--- config.mk ---
export PLATFORM = ihp-sg13g2
export DESIGN_NAME = hazard_unit
export DESIGN_NICKNAME = d
export VERILOG_FILES = /design/src/rtl/hazard_unit.sv
export SDC_FILE = /design/constraint.sdc
export NUM_CORES = 1
export LEC_CHECK = 0
export BUFFER_PORTS_ARGS = -buffer_cell sg13g2_buf_2
export CAP_MARGIN = 20
export CORE_MARGIN = 35
export CORE_UTILIZATION = 30
export CTS_CLUSTER_SIZE = 4
export DETAILED_ROUTE_END_ITERATION = 10
export GPL_TIMING_DRIVEN = 0
export PLACE_DENSITY = 0.57
export SLEW_MARGIN = 15
export SYNTH_ARGS = -nofsm -noshare
export SYNTH_HDL_FRONTEND = slang
export SYNTH_SLANG_ARGS = --single-unit
--- constraint.sdc ---
create_clock -name CLK -period 3 [get_ports CLK]
set_input_delay 0.45 -clock CLK [delete_from_list [all_inputs] [get_ports CLK]]
set_output_delay 0.45 -clock CLK [all_outputs]
set_load 0.02 [all_outputs]
--- src/rtl/hazard_unit.sv ---
// hazard_unit: pipeline stall/flush/halt control with saturating stall and flush counters
module hazard_unit #(
  parameter int CNT_W = 32
) (
  input  logic             CLK,
  input  logic             nRST,
  input  logic [4:0]       Rs_dec,
  input  logic [4:0]       Rt_dec,
  input  logic             useRt_dec,
  input  logic [4:0]       Rd_ex,
  input  logic             memRead_ex,
  input  logic             redirect_ex,
  input  logic             ihit,
  input  logic             dREN_mem,
  input  logic             dWEN_mem,
  input  logic             dhit,
  input  logic             halt_mem,
  output logic             pc_en,
  output logic             pc_redirect,
  output logic             ifde_en,
  output logic             idex_en,
  output logic             exmem_en,
  output logic             memwb_en,
  output logic             ifde_flush,
  output logic             idex_flush,
  output logic             memwb_flush,
  output logic             halt,
  output logic [CNT_W-1:0] stall_cnt,
  output logic [CNT_W-1:0] flush_cnt
);
  typedef enum logic {RUN, HALT} state_t;
  state_t state;
  logic dwait, loaduse, run, redir;
  assign dwait   = (dREN_mem | dWEN_mem) & ~dhit;
  assign loaduse = memRead_ex & (Rd_ex != 5'd0) &
                   ((Rd_ex == Rs_dec) | (useRt_dec & (Rd_ex == Rt_dec)));
  assign run     = nRST & (state == RUN);
  // a redirect under dwait is held in execute and serviced once the wait clears
  assign redir   = run & ~dwait & redirect_ex;
  always_comb begin
    pc_en       = run;
    pc_redirect = 1'b0;
    ifde_en     = run;
    idex_en     = run;
    exmem_en    = run;
    memwb_en    = run;
    ifde_flush  = 1'b0;
    idex_flush  = 1'b0;
    memwb_flush = 1'b0;
    if (run) begin
      if (dwait) begin
        pc_en       = 1'b0;
        ifde_en     = 1'b0;
        idex_en     = 1'b0;
        exmem_en    = 1'b0;
        memwb_flush = 1'b1;
      end else if (redirect_ex) begin
        pc_redirect = 1'b1;
        ifde_flush  = 1'b1;
        idex_flush  = 1'b1;
      end else if (loaduse) begin
        pc_en      = 1'b0;
        ifde_en    = 1'b0;
        idex_flush = 1'b1;
      end else if (~ihit) begin
        pc_en      = 1'b0;
        ifde_flush = 1'b1;
      end
    end
  end
  always_ff @(posedge CLK or negedge nRST) begin
    if (!nRST) begin
      state     <= RUN;
      halt      <= 1'b0;
      stall_cnt <= '0;
      flush_cnt <= '0;
    end else if (state == RUN) begin
      if (halt_mem && !dwait) begin
        state <= HALT;
        halt  <= 1'b1;
      end
      if (!pc_en && stall_cnt != '1) stall_cnt <= stall_cnt + 1'b1;
      if (redir && flush_cnt != '1) flush_cnt <= flush_cnt + 1'b1;
    end
  end
endmodule

==> results of run 1 <==
==> synth_stat cells, types with 2 or more instances <==
master,instances
dfrbpq_1,66
xnor2_1,47
nand4_1,26
nand3_1,24
inv_1,23
nand2_1,18
nor2_1,18
xor2_1,16
and2_1,11
and4_1,9
a21oi_1,8
nor3_1,7
and3_1,6
buf_2,5
o21ai_1,5
or2_1,4
or4_1,4
a21o_1,3
mux2_1,3
nand2b_1,3
nand3b_1,3
nor3_2,3
buf_1,2
buf_8,2
nor4_1,2
==> layout make-up <==
cell class,count,area [um2]
plain buffers,10,122
clock buffers,17,749
clock inverters,14,76.2
fillers,1193,11300
inverters,23,125
multi-input cells,223,2530
flip-flops and latches,66,3230
repair buffers,116,1020
==> worst max-delay path, cell delays in order <==
cell	delay [ns]
buf_2	0.08
buf_1	0.16
buf_1	0.24
nand2b_1	0.16
a21o_1	0.20
inv_1	0.11
nand2_1	0.17
inv_1	0.15
buf_2	0.14
==> routing by layer <==
layer / vias up / GRT usage
Metal1: 1442 / -
Metal2: 1253 / 0.111
Metal3: 32 / 0.0676
Metal4: 0 / 0
Metal5: - / 0
==> through the flow <==
step	setup slack (ns)	instance area, um2
after floorplan	1.40	6010
after global placement	0.254	6900
after detailed placement	0.661	7030
after CTS	0.656	7850
after global routing	0.519	7850
final	0.699	7850
==> cell families (layout without fill, tap and decap cells) <==
kind of cell              after synthesis  after routing
xor gates and xnor gates               63             63
and+or+nand+nor                       140            140
DFF                                    66             66
AOI/OAI and AO/OA                      17             17
buffers and inverters                  33            180
muxes                                   3              3
==> report_power, final <==
group,switching (mW),internal [mW]
logic,0.0363,0.0255
clock network,0.336,0.810
registers,0.00670,1.19
total,0.379,2.02
==> registers in the layout (all words and copies together), names as in the netlist <==
name       flops
stall_cnt     32
flush_cnt     32
halt           1
state          1
==> worst paths after layout <==
| check | startpoint | to | depth (start not counted) |
|---|---|---|---|
| worst max register to register | stall_cnt[0] | stall_cnt[1] | 12 |
| worst max-delay path | nRST | pc_redirect | 9 |
| worst min register to register | flush_cnt[20] | flush_cnt[20] | 1 |
| max in group asynchronous | nRST | stall_cnt[7] | 4 |
| min in group asynchronous | nRST | flush_cnt[21] | 2 |
| worst min-delay path | flush_cnt[20] | flush_cnt[20] | 1 |
==> results_dict.tcl, run 1 <==
set metrics [dict create \
    muxShareOfSynthArea 0.00906 \
    final_util 0.409 \
    wirelength_um 14500 \
    cp.arrival_ns 1.85 \
    port_buffers 98 \
    synthXorXnorAreaFrac 0.152 \
    violations "max-fanout violations" \
    drv_cap 0 \
    grt_pass1_vias 2835 \
    num_vias 2727 \
    synth_top_area_cell "dfrbpq_1" \
    criticalPathCategory "in -> out" \
    fin_crit_sh 0.767 \
    slew_headroom 0.832 \
    clk_latency_ns 0.29 \
    cts-root-buf "buf_8" \
    irDropWorstVdd_mv 2.60 \
    initial_core_util 0.313 \
    ys_ff_latch 66 \
    final_cell_mix "103 x buf_2, 66 x dfrbpq_1, 47 x xnor2_1" \
    fin_crit_ns 2.30 \
    chipHeight_um 212 \
    ys.warnings.count 1 \
    dp_cells 438 \
    htree_num_levels 4 \
    synth_simple_gate_area_frac 0.232 \
    ios 99 \
    cts_tree "built" \
    power.leakage_nw 757 \
    syn_inst 322 \
    hold_viol 0 \
    syn_nets 347 \
    synth.avg_cell_area_um2 18.7 \
    finalSetupViolCount 0 \
    finalClockSkew_ns 0.00732 \
    wl_metal2_um 8140 \
    ant_nets 0 \
    post_cts_resized 0 \
    globalRouteTotalUtil 0.0436 \
    n_tap_cell 0 \
    synth_compound_area_frac 0.0278 \
    clockBufferDepth 2 \
    synth_comb_area_leader "simple AND/OR/NAND/NOR gates" \
    total_power_mw 2.40 \
    crit_path_start_kind "input port" \
    dr.pass1.iters 4 \
    stdcell_count 469 \
    postCtsSetupRepairBufs 0 \
    grt_pass1_wl_um 21400 \
    routedWlPerCell_um 31.0 \
    tns_ns 0 \
    antennaDiodeCount 0 \
    cts_sinks 66 \
    syn_to_final_growth_pct 30.7 \
    die_w_um 212 \
    hold_slack_ns 0.289 \
    max_freq_mhz 435 \
    final_layout_size_suffix_gt1_frac 0.271 \
    top_layer "Metal4" \
    rrSetupSlack_ns 1.02 \
    antenna_found_initial 0 \
    worst_pin_slew_ns 0.420 \
    final_net_count 482 \
    synth_top_cell_area_share 0.538 \
    layout_commonest_cell "buf_2" \
    min_path_type "reg -> reg" \
    status "finished with violations" \
    drc 0 \
    grt_overflow 0 \
    wl_metal4_um 175 \
    vias_per_cell 5.81 \
    drt_iter0_markers 127 \
    wl_metal3_um 6220 \
    drv_fanout 1 \
    gp_congestion 0.537 \
    ys_top_cells_by_area "dfrbpq_1 54%, xnor2_1 11%, nand4_1 4.7%, xor2_1 3.9%, nand3_1 3.6%" \
    ys_types 29 \
    worstSetupEndpointType "primary output" \
    cp_max_fo 8 \
    drv_slew 0 \
    ys_seq_area_frac 0.538 \
    cts-buffers-inserted 17 \
    synthesis.area_um2 6010 \
    clk_pin_slew_ns 0.03 \
    postCtsHoldBufs 0 \
    hpwl_um 11800 \
    rsz0062_at_grt "false" \
    rows 36 \
    powerDensity_nw_per_um2 306 \
    die_area_um2 44700 \
    core_area_um2 19200 \
    ys.flop_type "dfrbpq_1" \
    cp.required_ns 2.55 \
    grt_max_degree 17 \
]
Note: power is estimated with default switching activity, not from simulation.
==> run 2: changes to the inputs <==
- ABC_AREA: not set -> 1
- PLACE_DENSITY: 0.57 -> 0.58
- clock period: 3 -> 1.87 ns (I/O delays scaled with it)
==> run 2 against run 1 <==
Net effect:
- the run ends with max-fanout violations, negative setup slack unresolved
- synthesized cell count increased by 34%
- clock power increased by 62%
- global-route usage increased by 1.3 points
- sequential power increased by 67%
- critical path depth increased by 18
- total power increased by 75%
- via count increased by 52%
- critical path type is now reg -> reg
- largest power group unchanged
- count of clock-buffer cells in the layout increased by 1
==> results_dict.tcl, run 2 <==
set metrics [dict create \
    internal_power_mw 3.45 \
    ys.flop_type "dfrbpq_1" \
    grt_overflow 0 \
    seq_power_share 0.472 \
    status "finished with violations" \
    setup_ws_ns -0.841 \
    chipHeight_um 221 \
    synth_top_cell_area_share 0.474 \
    port_buffers 98 \
    final_util 0.495 \
    worst_pin_slew_ns 0.265 \
    finalSetupViolCount 64 \
    synth.avg_cell_area_um2 15.8 \
    cp.required_ns 2.05 \
    routedWlPerCell_um 26.7 \
    dr.pass1.iters 4 \
    drt_iter0_markers 234 \
    grt_max_degree 17 \
    synth_simple_gate_area_frac 0.267 \
    syn_nets 455 \
    ys_seq_area_frac 0.474 \
    ys.warnings.count 1 \
    hpwl_um 13100 \
    ys_top_cells_by_count "77 x nand2_1, 66 x dfrbpq_1, 44 x xnor2_1" \
    drv_slew 0 \
    crit_path_start_kind "flip-flop" \
    slew_headroom 0.894 \
    hold_viol 0 \
    wirelength_um 20500 \
    ios 99 \
    ys_top_cells_by_area "dfrbpq_1 47%, xnor2_1 9.4%, nand2_1 8.2%, o21ai_1 4.3%, nand3_1 3.7%" \
    synthXorXnorAreaFrac 0.111 \
    cts_tree "built" \
    antennaDiodeCount 0 \
    vias_per_cell 5.43 \
    htree_num_levels 4 \
    num_vias 4157 \
    clockBufferDepth 2 \
    p_clk_frac 0.442 \
    yosysMostFrequentCell "nand2_1" \
    ys_types 26 \
    ant_nets 0 \
    synth_comb_area_leader "simple AND/OR/NAND/NOR gates" \
    top_regs "flush_cnt: 32 flops, stall_cnt: 32 flops" \
    syn_to_final_growth_pct 60.9 \
    power.leakage_nw 788 \
    final_layout_size_suffix_gt1_frac 0.327 \
    die_w_um 221 \
    violations "max-fanout violations, negative setup slack" \
    cp_common_cell "nand2_2" \
    cp.arrival_ns 2.89 \
    synthesis.area_um2 6810 \
    fin_crit_ns 2.71 \
    finalClockSkew_ns 0.0123 \
    max_stage_delay_ns 0.19 \
    cts_sinks 66 \
    syn_inst 430 \
    cts-buffers-inserted 17 \
    clk_latency_ns 0.30 \
    worstSetupEndpointType "flip-flop" \
    ys_ff_latch 66 \
    rows 39 \
    hold_slack_ns 0.172 \
    grt_pass1_wl_um 30800 \
    final_net_count 777 \
    grt_pass1_vias 4322 \
    powerDensity_nw_per_um2 384 \
    drv_cap 0 \
    drv_fanout 1 \
    gp_congestion 0.516 \
    slowest_stage "dfrbpq_2" \
    n_tap_cell 0 \
    min_path_type "in -> reg" \
    cp_max_fo 8 \
    max_freq_mhz 369 \
    fin_crit_sh 1.45 \
    clk_pin_slew_ns 0.03 \
    initial_core_util 0.308 \
    muxShareOfSynthArea 0 \
    nFillCells 1259 \
    core_area_um2 22100 \
    drc 0 \
    antenna_found_initial 0 \
    globalRouteTotalUtil 0.0569 \
    die_area_um2 48700 \
    irDropWorstVdd_mv 20.9 \
    criticalPathCategory "reg -> reg" \
    rsz0062_at_grt "true" \
    swShare 0.181 \
    final_cell_mix "182 x buf_1, 104 x buf_2, 59 x dfrbpq_1" \
    layout_commonest_cell "buf_1" \
    p_comb_frac 0.086 \
    cts-root-buf "buf_8" \
    synth_top_area_cell "dfrbpq_1" \
    p_switching_mw 0.761 \
    synth_compound_area_frac 0.0729 \
]
[run 2: changes by cell type after synthesis, sizes merged, moves of 5 or more]
| cell | before | now |
|---|---|---|
| nor3 | 10 | 17 |
| nand4 | 26 | 9 |
| inv | 23 | 41 |
| xor2 | 16 | 8 |
| and4 | 9 | 0 |
| and3 | 6 | 0 |
| and2 | 11 | 6 |
| nor2b | 1 | 20 |
| a21oi | 8 | 17 |
| nand2 | 18 | 97 |
| o21ai | 5 | 32 |
[run 2: timing repair]
action,CTS,global route
setup buffers,244,26
gates resized for setup,79,39
hold buffers,0,0
pin swaps,41,28
setup endpoints to repair,66,67
[run 2: stage by stage]
step                setup WS (ns)  setup TNS (ns)  instance area [um2]  instances  power, mW
floorplan                  -0.724          -42.08                 6920        430       2.10
global placement            -1.19          -69.81                 7810        528       2.19
detailed placement          -1.87          -91.84                 7980        552       2.20
CTS                        -0.750          -40.85                10700        774       4.21
global route                -1.09          -59.61                11000        765       4.34
finish                     -0.841          -45.21                11000        765       4.21
[run 2: layout make-up]
class                      count  area, um2  area share
multi-input combinational    310       3310       0.302
sequential                    66       3250       0.296
timing repair buffer         305       3020       0.276
clock buffer                  18        757      0.0690
buffer                        11        310      0.0283
inverter                      41        243      0.0222
clock inverter                14       76.2     0.00695
[run 2: power groups by stage]
stage	Combinational [mW]	Sequential [mW]	Clock, mW
global placement	0.177	2.02	0
floorplan	0.0663	2.04	0
global route	0.400	1.99	1.95
detailed placement	0.184	2.02	0
finish	0.363	1.99	1.86
CTS	0.348	1.99	1.88
[run 2: layer usage]
metal	global-route usage	wire [um]	vias up
Metal5	0	0	-
Metal4	0.00606	769	0
Metal3	0.0791	7900	127
Metal2	0.151	11800	1917
Metal1	-	-	2113
[run 2: path summary, 6_finish.rpt]
check                        startpoint       endpoint  slack [ns]  cells past startpoint
setup / recovery           stall_cnt[0]  stall_cnt[25]       -0.84                     27
hold / removal                 halt_mem           halt        0.17                      3
setup reg to reg           stall_cnt[0]  stall_cnt[25]       -0.84                     27
hold reg to reg                    halt           halt        0.28                      1
max in group asynchronous          nRST   flush_cnt[9]        0.94                      4
min in group asynchronous          nRST  stall_cnt[24]        0.35                      2
[run 2: kinds of logic after synthesis]
logic type                after synthesis
AOI/OAI and AO/OA                      53
xor gates and xnor gates               52
buffers and inverters                  54
DFF                                    66
and+or+nand+nor                       205
[run 2: worst max-delay path, delay by kind of cell (launching register included)]
family                 cells  cell delay (ns)
buffers and inverters      7             0.66
AND/OR/NAND/NOR           20             1.76
flip-flops                 1             0.19
==> run 3: changes to the inputs <==
- PLACE_DENSITY: 0.58 -> 0.56
- clock period: 1.87 -> 2.7 ns (I/O delays scaled with it)
==> run 3 against run 2 <==
Net effect:
- the run ends with max-fanout violations unresolved
- via count shrank 7.6%
- non-clock buffer count shrank 63
- global-route usage shrank 0.42 points
- critical path depth shrank 2
- worst setup slack gained 0.91 ns
- total power shrank 33%
- sequential power shrank 31%
- sequential share of layout area grew 1.8 points
- fmax grew 3.2%
- count of clock-buffer cells in the layout shrank 1
- final cell count shrank 8.4%
- die area is the same
- largest cell class is now sequential cells
==> results_dict.tcl, run 3 (synthesis gave the netlist of run 2 again) <==
set metrics [dict create \
    cp.required_ns 2.86 \
    initial_core_util 0.308 \
    core_area_um2 22100 \
    cts_sinks 66 \
    crit_family "simple AND/OR/NAND/NOR gates" \
    power.leakage_nw 819 \
    min_to "stall_cnt[22]" \
    antenna_found_initial 0 \
    drv_slew 0 \
    wl_metal3_um 7450 \
    ios 99 \
    criticalPathCategory "reg -> reg" \
    clockBufferDepth 2 \
    cts-root-buf "buf_8" \
    grt_pass1_wl_um 28400 \
    slowest_stage "dfrbpq_2" \
    rows 39 \
    hold_viol 0 \
    r2r-start "flush_cnt[3]" \
    die_w_um 221 \
    die_area_um2 48700 \
    n_tap_cell 0 \
    final_net_count 714 \
    finalSetupViolCount 0 \
    crit_path_start_kind "flip-flop" \
    hpwl_um 13200 \
    cp.arrival_ns 2.79 \
    globalRouteTotalUtil 0.0527 \
    min_path_type "reg -> reg" \
    powerDensity_nw_per_um2 272 \
    rrSetupSlack_ns 0.07 \
    wirelength_um 19100 \
    final_layout_size_suffix_gt1_frac 0.330 \
    final_cell_mix "121 x buf_1, 105 x buf_2, 59 x dfrbpq_1" \
    clk_pin_slew_ns 0.03 \
    cp_max_fo 8 \
    total_power_mw 2.81 \
    syn_to_final_growth_pct 51.8 \
    r2r-end "flush_cnt[23]" \
    grt_overflow 0 \
    drv_fanout 1 \
    placed_area_um2 7890 \
    final_area_um2 10300 \
    fin_crit_sh 0.973 \
    worst_pin_slew_ns 0.258 \
    grt_max_degree 17 \
    min_path_cells 1 \
    max_stage_delay_ns 0.20 \
    violations "max-fanout violations" \
    rr_worst_depth 25 \
    irDropWorstVdd_mv 8.03 \
    wl_metal4_um 509 \
    cp_common_cell "nor3_2" \
    drc 0 \
    gp_congestion 0.513 \
    max_freq_mhz 381 \
    worstSetupEndpointType "flip-flop" \
    wl_metal2_um 11100 \
    hold_start "stall_cnt[22]" \
    chipHeight_um 221 \
    fin_crit_ns 2.63 \
    clk_latency_ns 0.30 \
    cts_tree "built" \
    slew_headroom 0.897 \
    hold_slack_ns 0.289 \
    finalClockSkew_ns 0.00665 \
    drv_cap 0 \
    drt_iter0_markers 199 \
    postCtsHoldBufs 0 \
    port_buffers 98 \
    cts-buffers-inserted 17 \
    layout_commonest_cell "buf_1" \
    tns_ns 0 \
    top_regs "flush_cnt: 32 flops, stall_cnt: 32 flops" \
    vias_per_cell 5.48 \
    num_vias 3842 \
    routedWlPerCell_um 27.2 \
    grt_pass1_vias 3833 \
    dr.pass1.iters 4 \
    htree_num_levels 4 \
    crit_buf_inv 10 \
    antennaDiodeCount 0 \
    status "finished with violations" \
    rsz0062_at_grt "true" \
    ant_nets 0 \
]
[run 3: cell count changes in the layout (fill, tap and decap cells not counted), moves of 2 or more]
cell / change
nor3_1: +2
buf_1: -61
nor2b_2: -2
nor3_2: -2
buf_4: -2
nand2_1: +8
a21oi_1: +2
nand2_2: -8
nor2b_1: +2
a21oi_2: -2
[run 3: report_power, final]
group	switching (mW)	internal, mW	total [mW]
combinational	0.0868	0.0702	0.157
clock	0.380	0.901	1.28
sequential	0.0137	1.36	1.38
total	0.481	2.33	2.81
[run 3: worst max path at each step]
stage,from,to,cells past startpoint
after detailed placement,flush_cnt[0],flush_cnt[22],20
after floorplan,flush_cnt[0],flush_cnt[10],18
after global placement,flush_cnt[0],flush_cnt[6],18
final,flush_cnt[3],flush_cnt[23],25
after global routing,flush_cnt[3],flush_cnt[23],25
after CTS,stall_cnt[1],stall_cnt[14],35
[run 3: cell type report]
cell class                 instances  area, um2
fill                            1295      11800
inverter                          41        227
clock buffer                      17        749
multi-input combinational        310       3240
buffer                            12        328
timing repair buffer             241       2480
sequential                        66       3250
clock inverter                    14       76.2
[run 3: repair_timing]
action / CTS / global route
endpoints found under the setup margin: 63 / 64
pin swaps: 17 / 42
gates resized for setup: 35 / 76
hold endpoints to repair: 0 / 0
setup buffers: 138 / 30
[run 3: stage by stage]
stage | util | instances | setup WS, ns
3_3_place_gp | 0.348 | 528 | -0.351
5_1_grt | 0.467 | 701 | -0.158
3_5_place_dp | 0.356 | 553 | -1.15
6_report | 0.467 | 701 | 0.0731
2_1_floorplan | - | 430 | 0.0464
4_1_cts | 0.440 | 709 | 0.000720
[run 3: per-layer routing]
layer,share of wire,vias up,GRT usage
Metal5,0,-,0
Metal4,0.027,0,0.000981
Metal3,0.39,90,0.0734
Metal2,0.58,1780,0.144
Metal1,-,1972,-
